==> src/rtl/fetch_predict_pkg.sv <==
// Shared types and constants for the fetch stage and its branch target buffer.
// Counter encoding: SNT/WNT predict not-taken, WT/ST predict taken.
package fetch_predict_pkg;

    localparam int XLEN  = 32;
    localparam int TAG_W = XLEN - 2;

    localparam logic [1:0] SNT = 2'd0;
    localparam logic [1:0] WNT = 2'd1;
    localparam logic [1:0] WT  = 2'd2;
    localparam logic [1:0] ST  = 2'd3;

    // Tag field is sized for the smallest table; unused upper bits stay zero.
    typedef struct packed {
        logic             valid;
        logic [TAG_W-1:0] tag;
        logic [XLEN-1:0]  target;
        logic [1:0]       cnt;
    } btb_entry_t;

    function automatic logic [1:0] cnt_next(input logic [1:0] cnt, input logic taken);
        logic [1:0] res;
        if (taken) begin
            res = (cnt == ST) ? ST : cnt + 2'd1;
        end else begin
            res = (cnt == SNT) ? SNT : cnt - 2'd1;
        end
        return res;
    endfunction

endpackage

==> src/rtl/fetch_predict_btb.sv <==
// Direct-mapped branch target buffer: combinational lookup of the fetch PC and
// single-port update from execute. Lookups see the contents before a same-cycle write.
module fetch_predict_btb
    import fetch_predict_pkg::*;
#(
    parameter int BTB_ENTRIES = 16
) (
    input  logic            clk,
    input  logic            rst_n,
    input  logic [XLEN-1:0] lookup_pc,
    output logic            pred_taken,
    output logic [XLEN-1:0] pred_target,
    input  logic            upd_en,
    input  logic [XLEN-1:0] upd_pc,
    input  logic            upd_taken,
    input  logic [XLEN-1:0] upd_target
);

    localparam int IDX = $clog2(BTB_ENTRIES);

    if (BTB_ENTRIES < 2 || BTB_ENTRIES > 256 || (BTB_ENTRIES & (BTB_ENTRIES - 1)) != 0) begin : g_bad_entries
        $error("BTB_ENTRIES must be a power of two in 2..256");
    end

    btb_entry_t       mem [BTB_ENTRIES];

    logic [IDX-1:0]   lk_idx;
    logic [TAG_W-1:0] lk_tag;
    btb_entry_t       lk_e;
    logic             lk_hit;

    logic [IDX-1:0]   up_idx;
    logic [TAG_W-1:0] up_tag;
    btb_entry_t       up_e;
    btb_entry_t       up_new;
    logic             up_hit;
    logic             up_we;

    logic             unused_lsb;

    assign unused_lsb = ^{lookup_pc[1:0], upd_pc[1:0]};

    assign lk_idx = lookup_pc[IDX+1:2];
    assign lk_tag = TAG_W'(lookup_pc[XLEN-1:IDX+2]);
    assign lk_e   = mem[lk_idx];
    assign lk_hit = lk_e.valid && (lk_e.tag == lk_tag);

    assign pred_taken  = lk_hit && lk_e.cnt[1];
    assign pred_target = lk_e.target;

    assign up_idx = upd_pc[IDX+1:2];
    assign up_tag = TAG_W'(upd_pc[XLEN-1:IDX+2]);
    assign up_e   = mem[up_idx];
    assign up_hit = up_e.valid && (up_e.tag == up_tag);

    // A not-taken outcome on a miss leaves the table untouched.
    assign up_we = upd_en && (up_hit || upd_taken);

    always_comb begin
        up_new = up_e;
        if (up_hit) begin
            up_new.cnt = cnt_next(up_e.cnt, upd_taken);
            if (upd_taken) begin
                up_new.target = upd_target;
            end
        end else begin
            up_new.valid  = 1'b1;
            up_new.tag    = up_tag;
            up_new.target = upd_target;
            up_new.cnt    = WT;
        end
    end

    always_ff @(posedge clk) begin
        if (!rst_n) begin
            for (int i = 0; i < BTB_ENTRIES; i++) begin
                mem[i].valid <= 1'b0;
            end
        end else if (up_we) begin
            mem[up_idx] <= up_new;
        end
    end

endmodule

==> src/rtl/fetch_predict.sv <==
// Fetch stage: PC register, next-PC selection and optional BTB prediction.
// Define FETCH_BTB_EN to build the branch target buffer; otherwise fetch is sequential.
module fetch_predict
    import fetch_predict_pkg::*;
#(
    parameter logic [XLEN-1:0] RESET_PC    = 32'h0000_0000,
    parameter int              BTB_ENTRIES = 16
) (
    input  logic            clk,
    input  logic            rst_n,
    input  logic            stallF,
    input  logic            redirect_en,
    input  logic [XLEN-1:0] redirect_pc,
    input  logic            upd_en,
    input  logic [XLEN-1:0] upd_pc,
    input  logic            upd_taken,
    input  logic [XLEN-1:0] upd_target,
    output logic [XLEN-1:0] imem_addr,
    input  logic [XLEN-1:0] imem_rdata,
    output logic [XLEN-1:0] pc_F,
    output logic [XLEN-1:0] pc4_F,
    output logic [XLEN-1:0] instr_F,
    output logic            takenF
);

    logic [XLEN-1:0] pc_q;
    logic [XLEN-1:0] pc_next;
    logic            pred_taken;
    logic [XLEN-1:0] pred_target;

`ifdef FETCH_BTB_EN
    fetch_predict_btb #(
        .BTB_ENTRIES (BTB_ENTRIES)
    ) u_btb (
        .clk         (clk),
        .rst_n       (rst_n),
        .lookup_pc   (pc_q),
        .pred_taken  (pred_taken),
        .pred_target (pred_target),
        .upd_en      (upd_en),
        .upd_pc      (upd_pc),
        .upd_taken   (upd_taken),
        .upd_target  (upd_target)
    );
`else
    logic unused_upd;

    assign unused_upd  = ^{upd_en, upd_pc, upd_taken, upd_target, 32'(BTB_ENTRIES)};
    assign pred_taken  = 1'b0;
    assign pred_target = '0;
`endif

    assign pc_F      = pc_q;
    assign imem_addr = pc_q;
    assign pc4_F     = pc_q + 32'd4;
    assign instr_F   = imem_rdata;
    assign takenF    = pred_taken;

    // Redirect wins over stall so a flush is never lost while fetch is held.
    always_comb begin
        if (redirect_en) begin
            pc_next = redirect_pc;
        end else if (stallF) begin
            pc_next = pc_q;
        end else if (pred_taken) begin
            pc_next = pred_target;
        end else begin
            pc_next = pc4_F;
        end
    end

    always_ff @(posedge clk) begin
        if (!rst_n) begin
            pc_q <= RESET_PC;
        end else begin
            pc_q <= pc_next;
        end
    end

endmodule

==> config.mk <==
export PLATFORM = asap7
export DESIGN_NAME = fetch_predict
export DESIGN_NICKNAME = d
export VERILOG_FILES = /design/src/rtl/fetch_predict_pkg.sv /design/src/rtl/fetch_predict_btb.sv /design/src/rtl/fetch_predict.sv
export SDC_FILE = /design/constraint.sdc
export NUM_CORES = 1
export LEC_CHECK = 0
export BUFFER_PORTS_ARGS = -buffer_cell BUFx4_ASAP7_75t_R
export CORE_MARGIN = 1
export CORE_UTILIZATION = 44
export CORNER = TC
export DETAILED_ROUTE_END_ITERATION = 10
export PLACE_DENSITY_LB_ADDON = 0.1
export SLEW_MARGIN = 10
export SYNTH_ARGS = -nofsm -noshare
export SYNTH_HDL_FRONTEND = slang
export SYNTH_SLANG_ARGS = --single-unit
==> constraint.sdc <==
# times in ps, capacitances in fF
create_clock -name clk -period 699 [get_ports clk]
set_input_delay 34.95 -clock clk [delete_from_list [all_inputs] [get_ports clk]]
set_output_delay 34.95 -clock clk [all_outputs]
set_load 1 [all_outputs]
==> asap7_excerpts/config.mk <==
# Some lines of asap7/config.mk
# A value set with ?= is a default, which the design's own settings replace.
export DONT_USE_CELLS          = *x1p*_ASAP7* *xp*_ASAP7*
export DONT_USE_CELLS          += SDF* ICG*
export IO_PLACER_H             ?= M4
export IO_PLACER_V             ?= M5
export MIN_ROUTING_LAYER       ?= M2
export MIN_CLK_ROUTING_LAYER   ?= M4
export MAX_ROUTING_LAYER       ?= M7
==> asap7_excerpts/tech.lef <==
# Some lines of asap7/lef/asap7_tech_1x_201209.lef
LAYER M2
  TYPE ROUTING ;
  DIRECTION HORIZONTAL ;
  WIDTH 0.018 ;
  PITCH 0.045 0.036 ;
END M2
LAYER M3
  TYPE ROUTING ;
  DIRECTION VERTICAL ;
  PITCH 0.036 ;
  WIDTH 0.018 ;
END M3
LAYER M4
  TYPE ROUTING ;
  DIRECTION HORIZONTAL ;
  PITCH 0.048 ;
  WIDTH 0.024 ;
END M4
LAYER M5
  TYPE ROUTING ;
  DIRECTION VERTICAL ;
  PITCH 0.048 ;
  WIDTH 0.024 ;
END M5
LAYER M6
  TYPE ROUTING ;
  DIRECTION HORIZONTAL ;
  PITCH 0.064 ;
  WIDTH 0.032 ;
END M6
LAYER M7
  TYPE ROUTING ;
  DIRECTION VERTICAL ;
  PITCH 0.064 ;
  WIDTH 0.032 ;
  TYPE ROUTING ;
  DIRECTION VERTICAL ;
END M7
# Some lines of asap7/lef/asap7sc7p5t_28_R_1x_220121a.lef
SITE asap7sc7p5t
  CLASS CORE ;
  SIZE 0.054 BY 0.270 ;
END asap7sc7p5t
==> asap7_excerpts/setRC.tcl <==
# Some lines of asap7/setRC.tcl
# Resistance in kohm and capacitance in fF, per um of wire. Final timing uses extracted values instead.
set_layer_rc -layer M2 -resistance 4.62311E-02 -capacitance 1.84542E-01
set_layer_rc -layer M3 -resistance 3.63251E-02 -capacitance 1.53955E-01
set_layer_rc -layer M4 -resistance 2.03083E-02 -capacitance 1.89434E-01
set_layer_rc -layer M5 -resistance 1.93005E-02 -capacitance 1.71593E-01
set_layer_rc -layer M6 -resistance 1.18619E-02 -capacitance 1.76146E-01
set_layer_rc -layer M7 -resistance 1.25311E-02 -capacitance 1.47030E-01
set_wire_rc -signal -resistance 3.23151E-02 -capacitance 1.73323E-01
set_wire_rc -clock -resistance 5.13971E-02 -capacitance 1.44549E-01
==> asap7_excerpts/cells.lib <==
/* An excerpt, not the whole library; the values are those that the flow read. Cells: for some kinds
   of gate, the type with the most instances after synthesis (run 1). It also covers part of the
   worst setup path after layout (run 1). Delay tables are given for some arcs of that path, cut to
   the rows and columns near its slews and loads. Where several tables fit an arc's edges, the
   slowest sets its delay; tables that set no delay on this path are left out. Units and nominal
   conditions, the same in each file, are given once. Other cells, attributes and tables are
   omitted. */
/* asap7/lib/NLDM/asap7sc7p5t_INVBUF_RVT_TT_nldm_220122.lib.gz */
library (asap7sc7p5t_INVBUF_RVT_TT_nldm_211120) {
  delay_model : table_lookup;
  capacitive_load_unit (1,ff);
  leakage_power_unit : "1pW";
  time_unit : "1ps";
  voltage_unit : "1V";
  nom_temperature : 25;
  nom_voltage : 0.7;
  operating_conditions (PVT_0P7V_25C) {
    process : 1;
    temperature : 25;
    voltage : 0.7;
  }
  lu_table_template (delay_template_7x7_x1) {
    variable_1 : input_net_transition;
    variable_2 : total_output_net_capacitance;
  }
  cell (BUFx2_ASAP7_75t_R) {
    area : 0.0729;
    leakage_power () {
      value : 136.426;
    }
    pin (Y) {
      direction : output;
      function : "A";
    }
    pin (A) {
      direction : input;
      capacitance : 0.534279;
    }
  }
  cell (BUFx4_ASAP7_75t_R) {
    area : 0.10206;
    pin (Y) {
      direction : output;
      function : "A";
      timing () {
        related_pin : "A";
        timing_sense : positive_unate;
        timing_type : combinational;
        cell_fall (delay_template_7x7_x1) {
          index_1 ("10, 20");
          index_2 ("2.88, 5.76, 11.52");
          values ( \
            "27.8941, 31.5193, 37.4587", \
            "31.4725, 35.1102, 41.0524" \
          );
        }
      }
    }
    pin (A) {
      direction : input;
      capacitance : 0.538751;
    }
  }
  cell (INVx1_ASAP7_75t_R) {
    area : 0.04374;
    leakage_power () {
      value : 51.1588;
    }
    pin (Y) {
      direction : output;
      function : "!A";
    }
    pin (A) {
      direction : input;
      capacitance : 0.619928;
    }
  }
}
/* asap7/lib/NLDM/asap7sc7p5t_OA_RVT_TT_nldm_211120.lib.gz */
library (asap7sc7p5t_OA_RVT_TT_nldm_211120) {
  cell (OA21x2_ASAP7_75t_R) {
    area : 0.10206;
    leakage_power () {
      value : 177.822;
    }
    pin (Y) {
      direction : output;
      function : "(A1 * B) + (A2 * B)";
    }
    pin (A1) {
      direction : input;
      capacitance : 0.554684;
    }
    pin (A2) {
      direction : input;
      capacitance : 0.584891;
    }
    pin (B) {
      direction : input;
      capacitance : 0.572654;
    }
  }
}
/* asap7/lib/NLDM/asap7sc7p5t_SEQ_RVT_TT_nldm_220123.lib */
library (asap7sc7p5t_SEQ_RVT_TT_nldm_220123) {
  lu_table_template (delay_template_7x7) {
    variable_1 : input_net_transition;
    variable_2 : total_output_net_capacitance;
  }
  cell (DFFHQNx1_ASAP7_75t_R) {
    area : 0.2916;
    leakage_power () {
      value : 229.737;
    }
    pin (QN) {
      direction : output;
      function : "IQN";
      timing () {
        related_pin : "CLK";
        timing_sense : non_unate;
        timing_type : rising_edge;
        cell_fall (delay_template_7x7) {
          index_1 ("20, 40");
          index_2 ("2.88, 5.76");
          values ( \
            "63.9543, 76.3841", \
            "69.5821, 82.014" \
          );
        }
      }
    }
    pin (CLK) {
      direction : input;
      capacitance : 0.474736;
    }
    pin (D) {
      direction : input;
      capacitance : 0.558822;
    }
    ff (IQN,IQNN) {
      clocked_on : "CLK";
      next_state : "!D";
    }
  }
}
/* asap7/lib/NLDM/asap7sc7p5t_SIMPLE_RVT_TT_nldm_211120.lib.gz */
library (asap7sc7p5t_SIMPLE_RVT_TT_nldm_211120) {
  lu_table_template (delay_template_7x7_x1) {
    variable_1 : input_net_transition;
    variable_2 : total_output_net_capacitance;
  }
  cell (NOR2x1_ASAP7_75t_R) {
    area : 0.08748;
    pin (Y) {
      direction : output;
      function : "(!A * !B)";
      timing () {
        related_pin : "B";
        timing_sense : negative_unate;
        timing_type : combinational;
        cell_rise (delay_template_7x7_x1) {
          index_1 ("10, 20, 40, 80");
          index_2 ("0.72, 1.44");
          values ( \
            "9.71345, 12.7294", \
            "12.2779, 15.8252", \
            "15.6756, 20.4139", \
            "19.9003, 26.358" \
          );
        }
      }
    }
    pin (A) {
      direction : input;
      capacitance : 1.00136;
    }
    pin (B) {
      direction : input;
      capacitance : 1.01718;
    }
  }
  cell (OR3x1_ASAP7_75t_R) {
    area : 0.08748;
    leakage_power () {
      value : 98.7865;
    }
    pin (Y) {
      direction : output;
      function : "(A) + (B) + (C)";
    }
    pin (A) {
      direction : input;
      capacitance : 0.591509;
    }
    pin (B) {
      direction : input;
      capacitance : 0.553062;
    }
    pin (C) {
      direction : input;
      capacitance : 0.553348;
    }
  }
  cell (OR3x2_ASAP7_75t_R) {
    area : 0.10206;
    pin (Y) {
      direction : output;
      function : "(A) + (B) + (C)";
      timing () {
        related_pin : "B";
        timing_sense : positive_unate;
        timing_type : combinational;
        cell_fall (delay_template_7x7_x1) {
          index_1 ("80, 160");
          index_2 ("1.44, 2.88, 5.76");
          values ( \
            "50.7643, 55.0868, 61.9103", \
            "62.7933, 67.4338, 74.4996" \
          );
        }
      }
    }
    pin (A) {
      direction : input;
      capacitance : 0.59146;
    }
    pin (B) {
      direction : input;
      capacitance : 0.551112;
    }
    pin (C) {
      direction : input;
      capacitance : 0.58047;
    }
  }
  cell (XNOR2x2_ASAP7_75t_R) {
    area : 0.16038;
    pin (Y) {
      direction : output;
      function : "(A * B) + (!A * !B)";
      timing () {
        related_pin : "B";
        timing_sense : negative_unate;
        timing_type : combinational;
        when : "!A";
        cell_fall (delay_template_7x7_x1) {
          index_1 ("10, 20");
          index_2 ("1.44, 2.88");
          values ( \
            "35.6131, 39.2336", \
            "38.2382, 41.883" \
          );
        }
      }
    }
    pin (A) {
      direction : input;
      capacitance : 0.972655;
    }
    pin (B) {
      direction : input;
      capacitance : 0.940348;
    }
  }
}
# Word-level counts from Yosys, hierarchy flattened
# Index checks and enable logic that the tools add are counted.
[word_totals]
register_bits = 32
latchBits = 0
ram_bits = 0
mem_bits_ro = 0
input_bits = 134
out_inout_bits = 129
wordCells = 5
mem_count = 0
[classes]
addsub = 1
multipliers = 0
div_mod_pow = 0
order_cmp = 0
n_eq_ne = 1
shift = 0
n_mux = 2
n_bitwise = 0
n_reduce_logical = 0
[op_table]
columns = ["op", "n"]
rows = [
  ["32-bit 2-to-1 mux", 2],
  ["32-bit by 3-bit adder with 32-bit output, second input constant", 1],
  ["2-bit by 1-bit inequality test with 1-bit output, second input constant", 1],
]

# Depth between registers and ports, before layout
# Gate-level depths: netlist (run 1).
[logic_depth]
depth_word = 3
ltp_mapped = 7
depth_no_buf = 5

# Worst setup path before layout (run 1)
# Ideal clock, no wire load.
[synth_timing]
path_type = "reg2out"
startpoint = "register pc_q[2], in the netlist imem_addr[2]"
endpoint = "output pc4_F[21]"
arrival_ps = 275.7
required_time_ps = 664.0
slack_ps = 388.4
path_stages_with_launch = 6
n_path_buf = 0
path_cell_list = "DFFHQNx1 > OR4x2 > OR4x1 > OR3x2 > NOR2x1 > XNOR2x2"
[synth_via]
elab_chain_len = 1
[synth_rtl]
columns = ["element", "line", "rtl"]
rows = [
  ["from (decl)", "fetch_predict.sv:26", "logic [XLEN-1:0] pc_q;"],
  ["from (signal assigned)", "fetch_predict.sv:76", "pc_q <= pc_next;"],
  ["32-bit by 3-bit adder with 32-bit output", "fetch_predict.sv:55", "assign pc4_F = pc_q + 32'd4;"],
  ["to (decl)", "fetch_predict.sv:21", "output logic [XLEN-1:0] pc4_F,"],
]
# No other way between the ends.

# Worst setup path in the final report (run 1)
# Same ends and word-level chain as after synthesis.

# Use of the excerpt's cells after synthesis (run 1)
[synth_cell_usage]
columns = ["cell", "n", "total_area_um2"]
rows = [
  ["BUFx2", 84, 6.124],
  ["INVx1", 37, 1.618],
  ["DFFHQNx1", 32, 9.331],
  ["OA21x2", 32, 3.266],
  ["OR3x1", 21, 1.837],
  ["XNOR2x2", 14, 2.245],
  ["NOR2x1", 11, 0.962],
  ["OR3x2", 1, 0.102],
  ["types not in the excerpt (22)", 133, 13.982],
  ["total", 365, 39.468],
]

# Slew, load and delay along the final worst setup path (run 1)
# With extracted wires. A load is pins plus wire; the timer also models wire resistance, so a delay can differ from the table's value at that load.
[layout_path_start]
path_type = "reg2out"
launch_clock_arrival_ps = 52.9
[layout_arcs]
columns = ["cell", "arc", "edge_in_out", "wire_delay_in_ps", "input_transition_ps", "fanout", "output_load_fF", "cell_delay_ps"]
rows = [
  ["DFFHQNx1", "CLK to QN", "rise to fall", 0.0, 34.5, 7, 5.68, 79.9],
  ["OR4x2", "A to Y", "fall to fall", 0.6, 54.2, 16, 12.67, 77.6],
  ["OR4x1", "A to Y", "fall to fall", 4.6, 61.0, 15, 13.69, 92.1],
  ["OR3x2", "B to Y", "fall to fall", 3.8, 107.7, 4, 4.27, 62.5],
  ["NOR2x1", "B to Y", "fall to rise", 0.1, 27.2, 1, 1.00, 15.0],
  ["XNOR2x2", "B to Y", "rise to fall", 0.0, 19.0, 1, 0.80, 36.3],
  ["BUFx4", "A to Y", "fall to fall", 0.1, 10.2, 1, 1.17, 25.8],
]
[layout_capture]
arrival_ps = 451.5
required_time_ps = 664.1
slack_ps = 212.6

==> results of run 1 <==
-- power by group --
part / internal, mW / leakage, nW / switching [mW]
Clock: 0.0130 / 0.691 / 0.0201
Combinational: 0.0341 / 39.5 / 0.0190
Sequential: 0.0577 / 7.26 / 0.00579
Total: 0.105 / 47.4 / 0.0449
-- worst reg2reg max path, delay by kind of cell, from the launching register on --
family	cells	stage delay [ps]
flops	1	80
compound gates	1	31
xor+xnor	1	24
simple gates	3	244
-- layout make-up --
type | instances | area, µm²
fillers | 507 | 37.1
multi-input cells | 208 | 22.0
repair buffers | 132 | 13.5
flip-flops and latches | 32 | 9.33
well taps | 68 | 1.98
inverters | 37 | 1.62
clock buffers | 7 | 0.598
clock inverters | 1 | 0.0729
tie cells | 1 | 0.0437
-- worst max path at each step --
stage,start,end,slack [ps],cells past startpoint
2_1_floorplan,imem_addr[2],pc4_F[21],388,5
3_3_place_gp,imem_addr[2],pc4_F[21],281,6
3_5_place_dp,imem_addr[2],pc4_F[21],280,6
4_1_cts,imem_addr[2],pc4_F[21],216,6
5_1_grt,imem_addr[2],pc4_F[21],197,6
6_report,imem_addr[2],pc4_F[21],213,6
-- routing by layer --
layer,GRT usage,vias up,routed length [µm]
M1,-,1273,-
M2,0.200,1653,387
M3,0.153,249,406
M4,0.0385,109,103
M5,0.0382,12,69
M6,0.00382,0,2
M7,0,-,0
-- cells by family after synthesis --
logic type                Yosys count  share of synthesized area
buffers and inverters             124                      0.204
and+or+nand+nor                    98                      0.228
AOI/OAI and AO/OA                  93                      0.260
DFF                                32                      0.236
xor gates and xnor gates           17                     0.0698
other                               1                    0.00111
-- metrics by stage --
step	utilization	worst slack, ps	std cells
final	0.570	213	486
after global routing	0.570	197	486
after CTS	0.570	216	486
after detailed placement	0.562	280	478
after global placement	0.562	281	478
after floorplan	-	388	365
-- placed cells by master (no fill, tap or decap), types with 3 or more instances in the layout --
| master | synthesis | final |
|---|---|---|
| NAND2x1 | 9 | 9 |
| NOR2x1 | 11 | 11 |
| XNOR2x2 | 14 | 14 |
| OR4x1 | 19 | 19 |
| AND2x2 | 17 | 17 |
| AO32x1 | 3 | 3 |
| AOI21x1 | 5 | 5 |
| BUFx4 | 0 | 131 |
| OR2x2 | 6 | 6 |
| DFFHQNx1 | 32 | 32 |
| AO21x1 | 20 | 20 |
| BUFx2 | 84 | 5 |
| OAI21x1 | 11 | 11 |
| AND3x1 | 9 | 9 |
| OR3x1 | 21 | 21 |
| OR5x1 | 3 | 3 |
| AO221x1 | 3 | 3 |
| AOI211x1 | 3 | 3 |
| OA211x2 | 13 | 13 |
| INVx1 | 37 | 37 |
| OA21x2 | 32 | 32 |
==> impl_results.md, run 1 <==
- Crit-path cells: OR4x2 -> OR4x1 -> OR3x2 -> NOR2x1 -> XNOR2x2 -> BUFx4
- Pin count of the biggest net entering global routing: 36
- GRT overflow: 0
- Drt wl/cell: 1.99 µm
- Most used DFF post-synth: DFFHQNx1
- Via-to-Cell Ratio: 6.78
- Post-CTS resize count: 0
- Crit-path slowest cell: OR4x1
- Clk buf depth: 2
- Outcome: finished clean
- Fin crit share: 0.696
- CP Data Arrival Time: 451 ps
- Hold depth: 3
- Vias after detailed routing: 3296
- Post-layout minimum cycle time: 486 ps
- Placed instance area: 48.5 µm²
- Crit path launch type: flip-flop
- Synthesis Warnings: 1
- Synth cell count leaders: BUFx2 (84), INVx1 (37), DFFHQNx1 (32), OA21x2 (32), OR3x1 (21)
- CTS root buffer: BUFx2
- Worst r2r path cells: 5
- Die Span Y: 11.5 µm
- Final setup viols: 0
- Final Hold Vio Count: 0
- Final hold slack: 7.44 ps
- Final Max Tran Viols: 0
- Core box area: 86.3 µm²
- Post-DRT Antenna Nets: 0
- Count leader, synth: BUFx2
- Post-CTS Hold Fix Bufs: 0
- N_diodes: 0
- Total nets after synthesis: 499
- Dpl hpwl: 740 µm
- Async set-reset flop share out of synthesis: 0
- Slowest Stage Delay on Critical Path: 92 ps
- Fin Setup TNS: 0 ps
- CTS Sinks: 32
- RSZ-0062 raised after global routing: no
- Worst Hold Launch: redirect_pc[14]
- CP max FO: 16
- Tot GR Track Use: 0.0876
- Initial DRT Pass Iterations: 3
- Endpoint, Worst Hold: imem_addr[14]
- Yosys reg bits: 32
- Layout Skew: 5.05 ps
- DRT iter0 DRCs: 34
- Sequential cell area fraction in the yosys report: 0.236
- Gp weighted congestion: 0.546
- Reg-to-Reg End: imem_addr[21]
- Gate Count Post-Synth: 365
- R2R Path Start: imem_addr[2]
- Largest cells by area after synthesis: DFFHQNx1 (24%), BUFx2 (16%), OA21x2 (8.3%)
- CP Capture Type: primary output
- Initial Utilization: 0.458
- Worst-path clk slew: 34 ps
- Post-CTS Setup Repair Bufs: 0
- Final Power: 0.150 mW
- Post-Syn Area per Cell: 0.108 µm²
- Fin nets: 551
- Largest register FFs: 32
- CTS tree: built
- R2R setup slack: 322 ps
- H-tree depth: 2
- WP buf/inv: 1
- Design Area, Final: 49.1 µm²
- Kind of cell adding the most delay to the critical path: simple AND/OR/NAND/NOR gates
- Leakage: 47.4 nW
- WL final: 969 µm
- Max-cap violations: 0
- Count of different cell masters after synthesis: 30
- Slew at the pin closest to its max-slew limit: 136 ps
- DRC viols: 0
- Die Area: 132 µm²
- Maximum vdd drop: 0.818 mV
- IO buf count: 131
- Worst EP required: 664 ps
- CTS buffer count: 5
- Row cnt: 34
- Worst-Skew Late Latency: 53 ps
- Slew margin rel.: 0.576
- First-pass GRT wire length: 1510 µm
- P&R area growth vs syn: 24.5%
- Synthesized cell area: 39.5 µm²
- FMAX: 2.06 GHz
- Fraction of layout cells with a size suffix above 1: 0.545
- Cell Pwr Density: 3050 nW/µm²
- Yosys top cell by area: DFFHQNx1
- Vias in the first global route: 3105
- Die Span X: 11.5 µm
- Yosys top cell area share: 0.236
- HP Class: in2reg
- Crit path kind: reg2out
- I/O Pins: 263
(Power assumes the default switching activity.)
==> run 2: changes to the inputs <==
- CORE_UTILIZATION: 44 -> 41
- clock period: 699 -> 500 ps (I/O delays scaled with it)
==> run 2 against run 1 <==
  * Final area increased by 1.0%
  * Highest routed layer unchanged
  * First-iteration DRC count increased by 100%
  * Critical path depth unchanged
  * Worst hold slack got worse by 2.4 ps
  * Sequential share of layout area decreased by 0.19 points
  * Worst setup slack got worse by 150 ps
  * Die area increased by 6.0%
  * Via count decreased by 0.64%
  * Register-to-register slack got worse by 180 ps
  * Power increased by 48%
  * Sequential cell count unchanged
==> impl_results.md, run 2 (synthesized netlist as in run 1, its figures left out) <==
- First-pass GRT wire length: 1530 µm
- M3 wire length: 420 µm
- Commonest cells after routing, fill and taps aside: BUFx4 (131), INVx1 (37), OA21x2 (32), DFFHQNx1 (32), OR3x1 (21)
- M2 WL: 382 µm
- Tot GR Track Use: 0.0851
- Clock network power share: 0.263
- I/O Pins: 263
- CP Capture Type: primary output
- CP max FO: 16
- DRT iter0 DRCs: 68
- Drt wl/cell: 2.02 µm
- CTS Sinks: 32
- N_diodes: 0
- Placed Cells: 483
- Largest register FFs: 32
- Leakage: 48.1 nW
- Die Span X: 11.8 µm
- Worst-path clk slew: 35 ps
- P&R area growth vs syn: 25.7%
- Gp weighted congestion: 0.534
- Core box area: 95.0 µm²
- Clk buf depth: 2
- CP Data Arrival Time: 412 ps
- Final Hold Vio Count: 0
- Via-to-Cell Ratio: 6.66
- DRC viols: 0
- Net Switching: 0.0626 mW
- Logic pwr share: 0.337
- Crit-path slowest cell: DFFHQNx1
- Layout Skew: 5.44 ps
- Row cnt: 36
- Fraction of layout cells with a size suffix above 1: 0.548
- Cell Pwr Density: 4460 nW/µm²
- Worst-Skew Late Latency: 53 ps
- Pin count of the biggest net entering global routing: 36
- Final setup viols: 0
- CTS tree: built
- GRT overflow: 0
- Sw Ratio: 0.283
- Critical path origin: imem_addr[2]
- M4 Routed Length: 113 µm
- WL final: 993 µm
- CTS buffer count: 5
- Crit-path cells: OR4x2 -> OR4x1 -> OR3x2 -> NOR2x1 -> XNOR2x2 -> BUFx4
- Worst Hold Launch: redirect_pc[1]
- Final Max Tran Viols: 0
- Int Pwr: 0.159 mW
- Outcome: finished clean
- Commonest non-fill, non-tap cell in the layout: BUFx4
- Initial Utilization: 0.415
- Slowest Stage Delay on Critical Path: 79 ps
- RSZ-0062 raised after global routing: no
- Slew at the pin closest to its max-slew limit: 155 ps
- Vias after detailed routing: 3275
- Crit path kind: reg2out
- Post-layout minimum cycle time: 437 ps
- Fin crit share: 0.873
- Dpl hpwl: 751 µm
- Layout Cells excl Fill: 492
- R2R Path Start: imem_addr[2]
- Slew margin rel.: 0.514
- CTS root buffer: BUFx2
- Max-cap violations: 0
- Initial DRT Pass Iterations: 4
- Vias in the first global route: 3184
- HP Class: in2reg
- Die Span Y: 11.8 µm
- Die Area: 140 µm²
- Worst EP required: 475 ps
- Fin util: 0.522
- Sequential power share: 0.401
- IO buf count: 131
- FMAX: 2.29 GHz
- H-tree depth: 2
- WP buf/inv: 1
- Crit path launch type: flip-flop
- Post-DRT Antenna Nets: 0
- Fin Setup TNS: 0 ps
- Maximum vdd drop: 1.63 mV
- Fin nets: 553
- Kind of cell adding the most delay to the critical path: simple AND/OR/NAND/NOR gates
## run 2: layer usage
layer / vias up / GRT usage / share of wire
M1: 1278 / - / -
M2: 1637 / 0.194 / 0.38
M3: 217 / 0.150 / 0.42
M4: 127 / 0.0410 / 0.11
M5: 16 / 0.0343 / 0.073
M6: 0 / 0.00411 / 0.0030
M7: - / 0 / 0
## run 2: final timing paths
path	to	slack, ps	cells after the start
worst max-delay path	pc4_F[21]	63	6
worst min-delay path	imem_addr[1]	5	2
worst max register to register	imem_addr[24]	141	6
worst min register to register	imem_addr[1]	82	2
## run 2: stage by stage
stage | setup WS, ps | area, µm² | hold slack (ps) | power, mW
after floorplan | 199 | 39.5 | 32.3 | 0.140
after global placement | 130 | 48.7 | 50.0 | 0.167
after detailed placement | 130 | 48.7 | 50.0 | 0.167
after CTS | 65.4 | 49.6 | 5.23 | 0.223
after global routing | 51.8 | 49.6 | 2.09 | 0.229
final | 63.4 | 49.6 | 5.02 | 0.222
## run 2: worst register-to-register path: cells and delay by family, from the launching register on
kind	cells	stage delay (ps)
AO/OA/AOI/OAI	3	92
buffers and inverters	1	41
flip-flops	1	79
AND/OR/NAND/NOR	2	149
## run 2: area by class of cell
cell class,instances,area [µm²]
Tap cell,72,2.10
Tie cell,1,0.0437
Fill cell,547,45.4
Timing Repair Buffer,134,13.6
Clock buffer,8,0.889
Multi-Input combinational cell,208,22.0
Inverter,37,1.62
Sequential cell,32,9.33
## run 2: power by group through the flow
stage	Clock, mW	Sequential [mW]	Combinational (mW)
finish	0.0582	0.0888	0.0746
detailed placement	0	0.0918	0.0751
CTS	0.0586	0.0887	0.0755
global placement	0	0.0918	0.0750
global route	0.0616	0.0893	0.0784
floorplan	0	0.0895	0.0507
## run 2: what timing repair did
item	4_1_cts	5_1_grt
endpoints found under the hold margin	1	0
resized for setup	0	0
setup buffers	0	0
hold buffers	1	0
==> run 3: changes to the inputs <==
- PLACE_DENSITY: unset -> 0.81
- PLACE_DENSITY_LB_ADDON: 0.1 -> unset
==> run 3 against run 2 <==
  * Core utilization decreased by 0.28 points
  * Clock power decreased by 23%
  * Combinational power about the same
  * Sequential share of layout area increased by 0.10 points
  * First-iteration DRC count decreased by 8.8%
  * Critical path depth increased by 1
  * Largest power group unchanged
  * Final area decreased by 0.53%
  * Worst setup slack got worse by 21 ps
  * Die area unchanged
  * Count of clock-buffer cells in the layout unchanged
==> impl_results.md, run 3 (synthesized netlist as in run 1, its figures left out) <==
- Outcome: finished clean
- Fin nets: 553
- Post-layout minimum cycle time: 457 ps
- Cell Pwr Density: 4220 nW/µm²
- Placement Setup Slack: 104 ps
- Core box area: 95.0 µm²
- IO buf count: 131
- I/O Pins: 263
- Sequential power share: 0.427
- CTS tree: built
- Post-DRT Antenna Nets: 0
- Clk buf depth: 2
- CP Capture Type: primary output
- Max-cap violations: 0
- DRT iter0 DRCs: 62
- Worst EP required: 475 ps
- Tot GR Track Use: 0.0852
- FMAX: 2.19 GHz
- Via-to-Cell Ratio: 6.92
- First-pass GRT wire length: 1540 µm
- Die Span X: 11.8 µm
- Crit path kind: reg2out
- Initial DRT Pass Iterations: 2
- Endpoint, Worst Hold: imem_addr[13]
- GRT overflow: 0
- Final Max Tran Viols: 0
- Logic pwr share: 0.359
- Die Area: 140 µm²
- RSZ-0062 raised after global routing: no
- Hold depth: 2
- Leakage: 47.6 nW
- Slowest Stage Delay on Critical Path: 78 ps
- Dpl hpwl: 775 µm
- Slew margin rel.: 0.524
- HP Class: in2reg
- Commonest non-fill, non-tap cell in the layout: BUFx4
- Crit path launch type: flip-flop
- Int Pwr: 0.146 mW
- Fin Setup TNS: 0 ps
- Reg-to-Reg End: imem_addr[21]
- Commonest cells after routing, fill and taps aside: BUFx4 (131), INVx1 (37), OA21x2 (32), DFFHQNx1 (32), OR3x1 (21)
- Worst Hold Launch: redirect_pc[13]
- Sw Ratio: 0.298
- CP Data Arrival Time: 432 ps
- DRC viols: 0
- Gp weighted congestion: 0.545
- P&R area growth vs syn: 25.1%
- Worst r2r path cells: 6
- Die Span Y: 11.8 µm
- Crit-path slowest cell: OR4x2
- Fin crit share: 0.914
- Vias after detailed routing: 3403
- Post-CTS resize count: 0
- Initial Utilization: 0.415
- Largest register FFs: 32
- CTS root buffer: BUFx2
- Vias in the first global route: 3328
- Final setup margin: 42.8 ps
- Worst-Skew Late Latency: 52 ps
- CTS buffer count: 5
- Fraction of layout cells with a size suffix above 1: 0.548
- Net Switching: 0.0620 mW
- Slew at the pin closest to its max-slew limit: 152 ps
- Layout Skew: 4.88 ps
- Maximum vdd drop: 1.29 mV
- N_diodes: 0
- CTS Sinks: 32
- R2R setup slack: 135 ps
- WL final: 1020 µm
- Drt wl/cell: 2.06 µm
- CP max FO: 16
- Worst-path clk slew: 33 ps
- Final Hold Vio Count: 0
- Final setup viols: 0
- Pin count of the biggest net entering global routing: 36
- H-tree depth: 2
- Crit-path cells: OR4x2 -> OR4x1 -> BUFx3 -> OR3x2 -> NOR2x1 -> XNOR2x2 -> BUFx4
- Clock network power share: 0.214
- Row cnt: 36
- R2R Path Start: imem_addr[2]
## run 3: final cells by class
class | instances | area (µm²)
fill | 556 | 45.6
multi-input combinational | 208 | 22.0
timing repair buffer | 134 | 13.6
sequential | 32 | 9.33
tap | 72 | 2.10
inverter | 37 | 1.62
clock buffer | 8 | 0.627
tie | 1 | 0.0437
## run 3: critical path: cells and delay by family, from the launching register on
kind          cells  cell delay (ps)
flops             1               77
xor+xnor          1               37
simple gates      4              197
buf+inv           2               62
## run 3: power by group through the flow
| stage | Sequential [mW] | Combinational [mW] | Clock, mW |
|---|---|---|---|
| floorplan | 0.0895 | 0.0507 | 0 |
| global placement | 0.0917 | 0.0744 | 0 |
| detailed placement | 0.0918 | 0.0750 | 0 |
| CTS | 0.0887 | 0.0754 | 0.0447 |
| global route | 0.0893 | 0.0780 | 0.0472 |
| finish | 0.0888 | 0.0747 | 0.0446 |
## run 3: layer usage
layer / track usage / share of wire / routed length, µm
M2: 0.172 / 0.34 / 349
M3: 0.165 / 0.44 / 449
M4: 0.0419 / 0.13 / 127
M5: 0.0377 / 0.085 / 86
M7: 0 / 0 / 0
M6: 0.00457 / 0.0020 / 2
## run 3: per-stage QoR
step / total power [mW] / std cells / util / cell area, µm² / hold WS (ps)
6_report: 0.208 / 492 / 0.520 / 49.4 / 7.80
2_1_floorplan: 0.140 / 365 / - / 39.5 / 32.3
4_1_cts: 0.209 / 492 / 0.520 / 49.4 / 7.51
3_3_place_gp: 0.166 / 483 / 0.512 / 48.7 / 50.0
5_1_grt: 0.214 / 492 / 0.520 / 49.4 / 4.22
3_5_place_dp: 0.167 / 483 / 0.512 / 48.7 / 50.0
## run 3: worst max path at each step
stage / cells after the start / startpoint / end / slack, ps
floorplan: 5 / imem_addr[2] / pc4_F[21] / 199
finish: 7 / imem_addr[2] / pc4_F[21] / 43
CTS: 7 / imem_addr[2] / pc4_F[21] / 42
detailed placement: 7 / imem_addr[2] / pc4_F[21] / 104
global placement: 7 / imem_addr[2] / pc4_F[21] / 105
global route: 7 / imem_addr[2] / pc4_F[21] / 26
## run 3: repair_timing
item	4_1_cts	5_1_grt
hold endpoints to repair	1	0
setup buffers	0	0
hold buffers	1	0
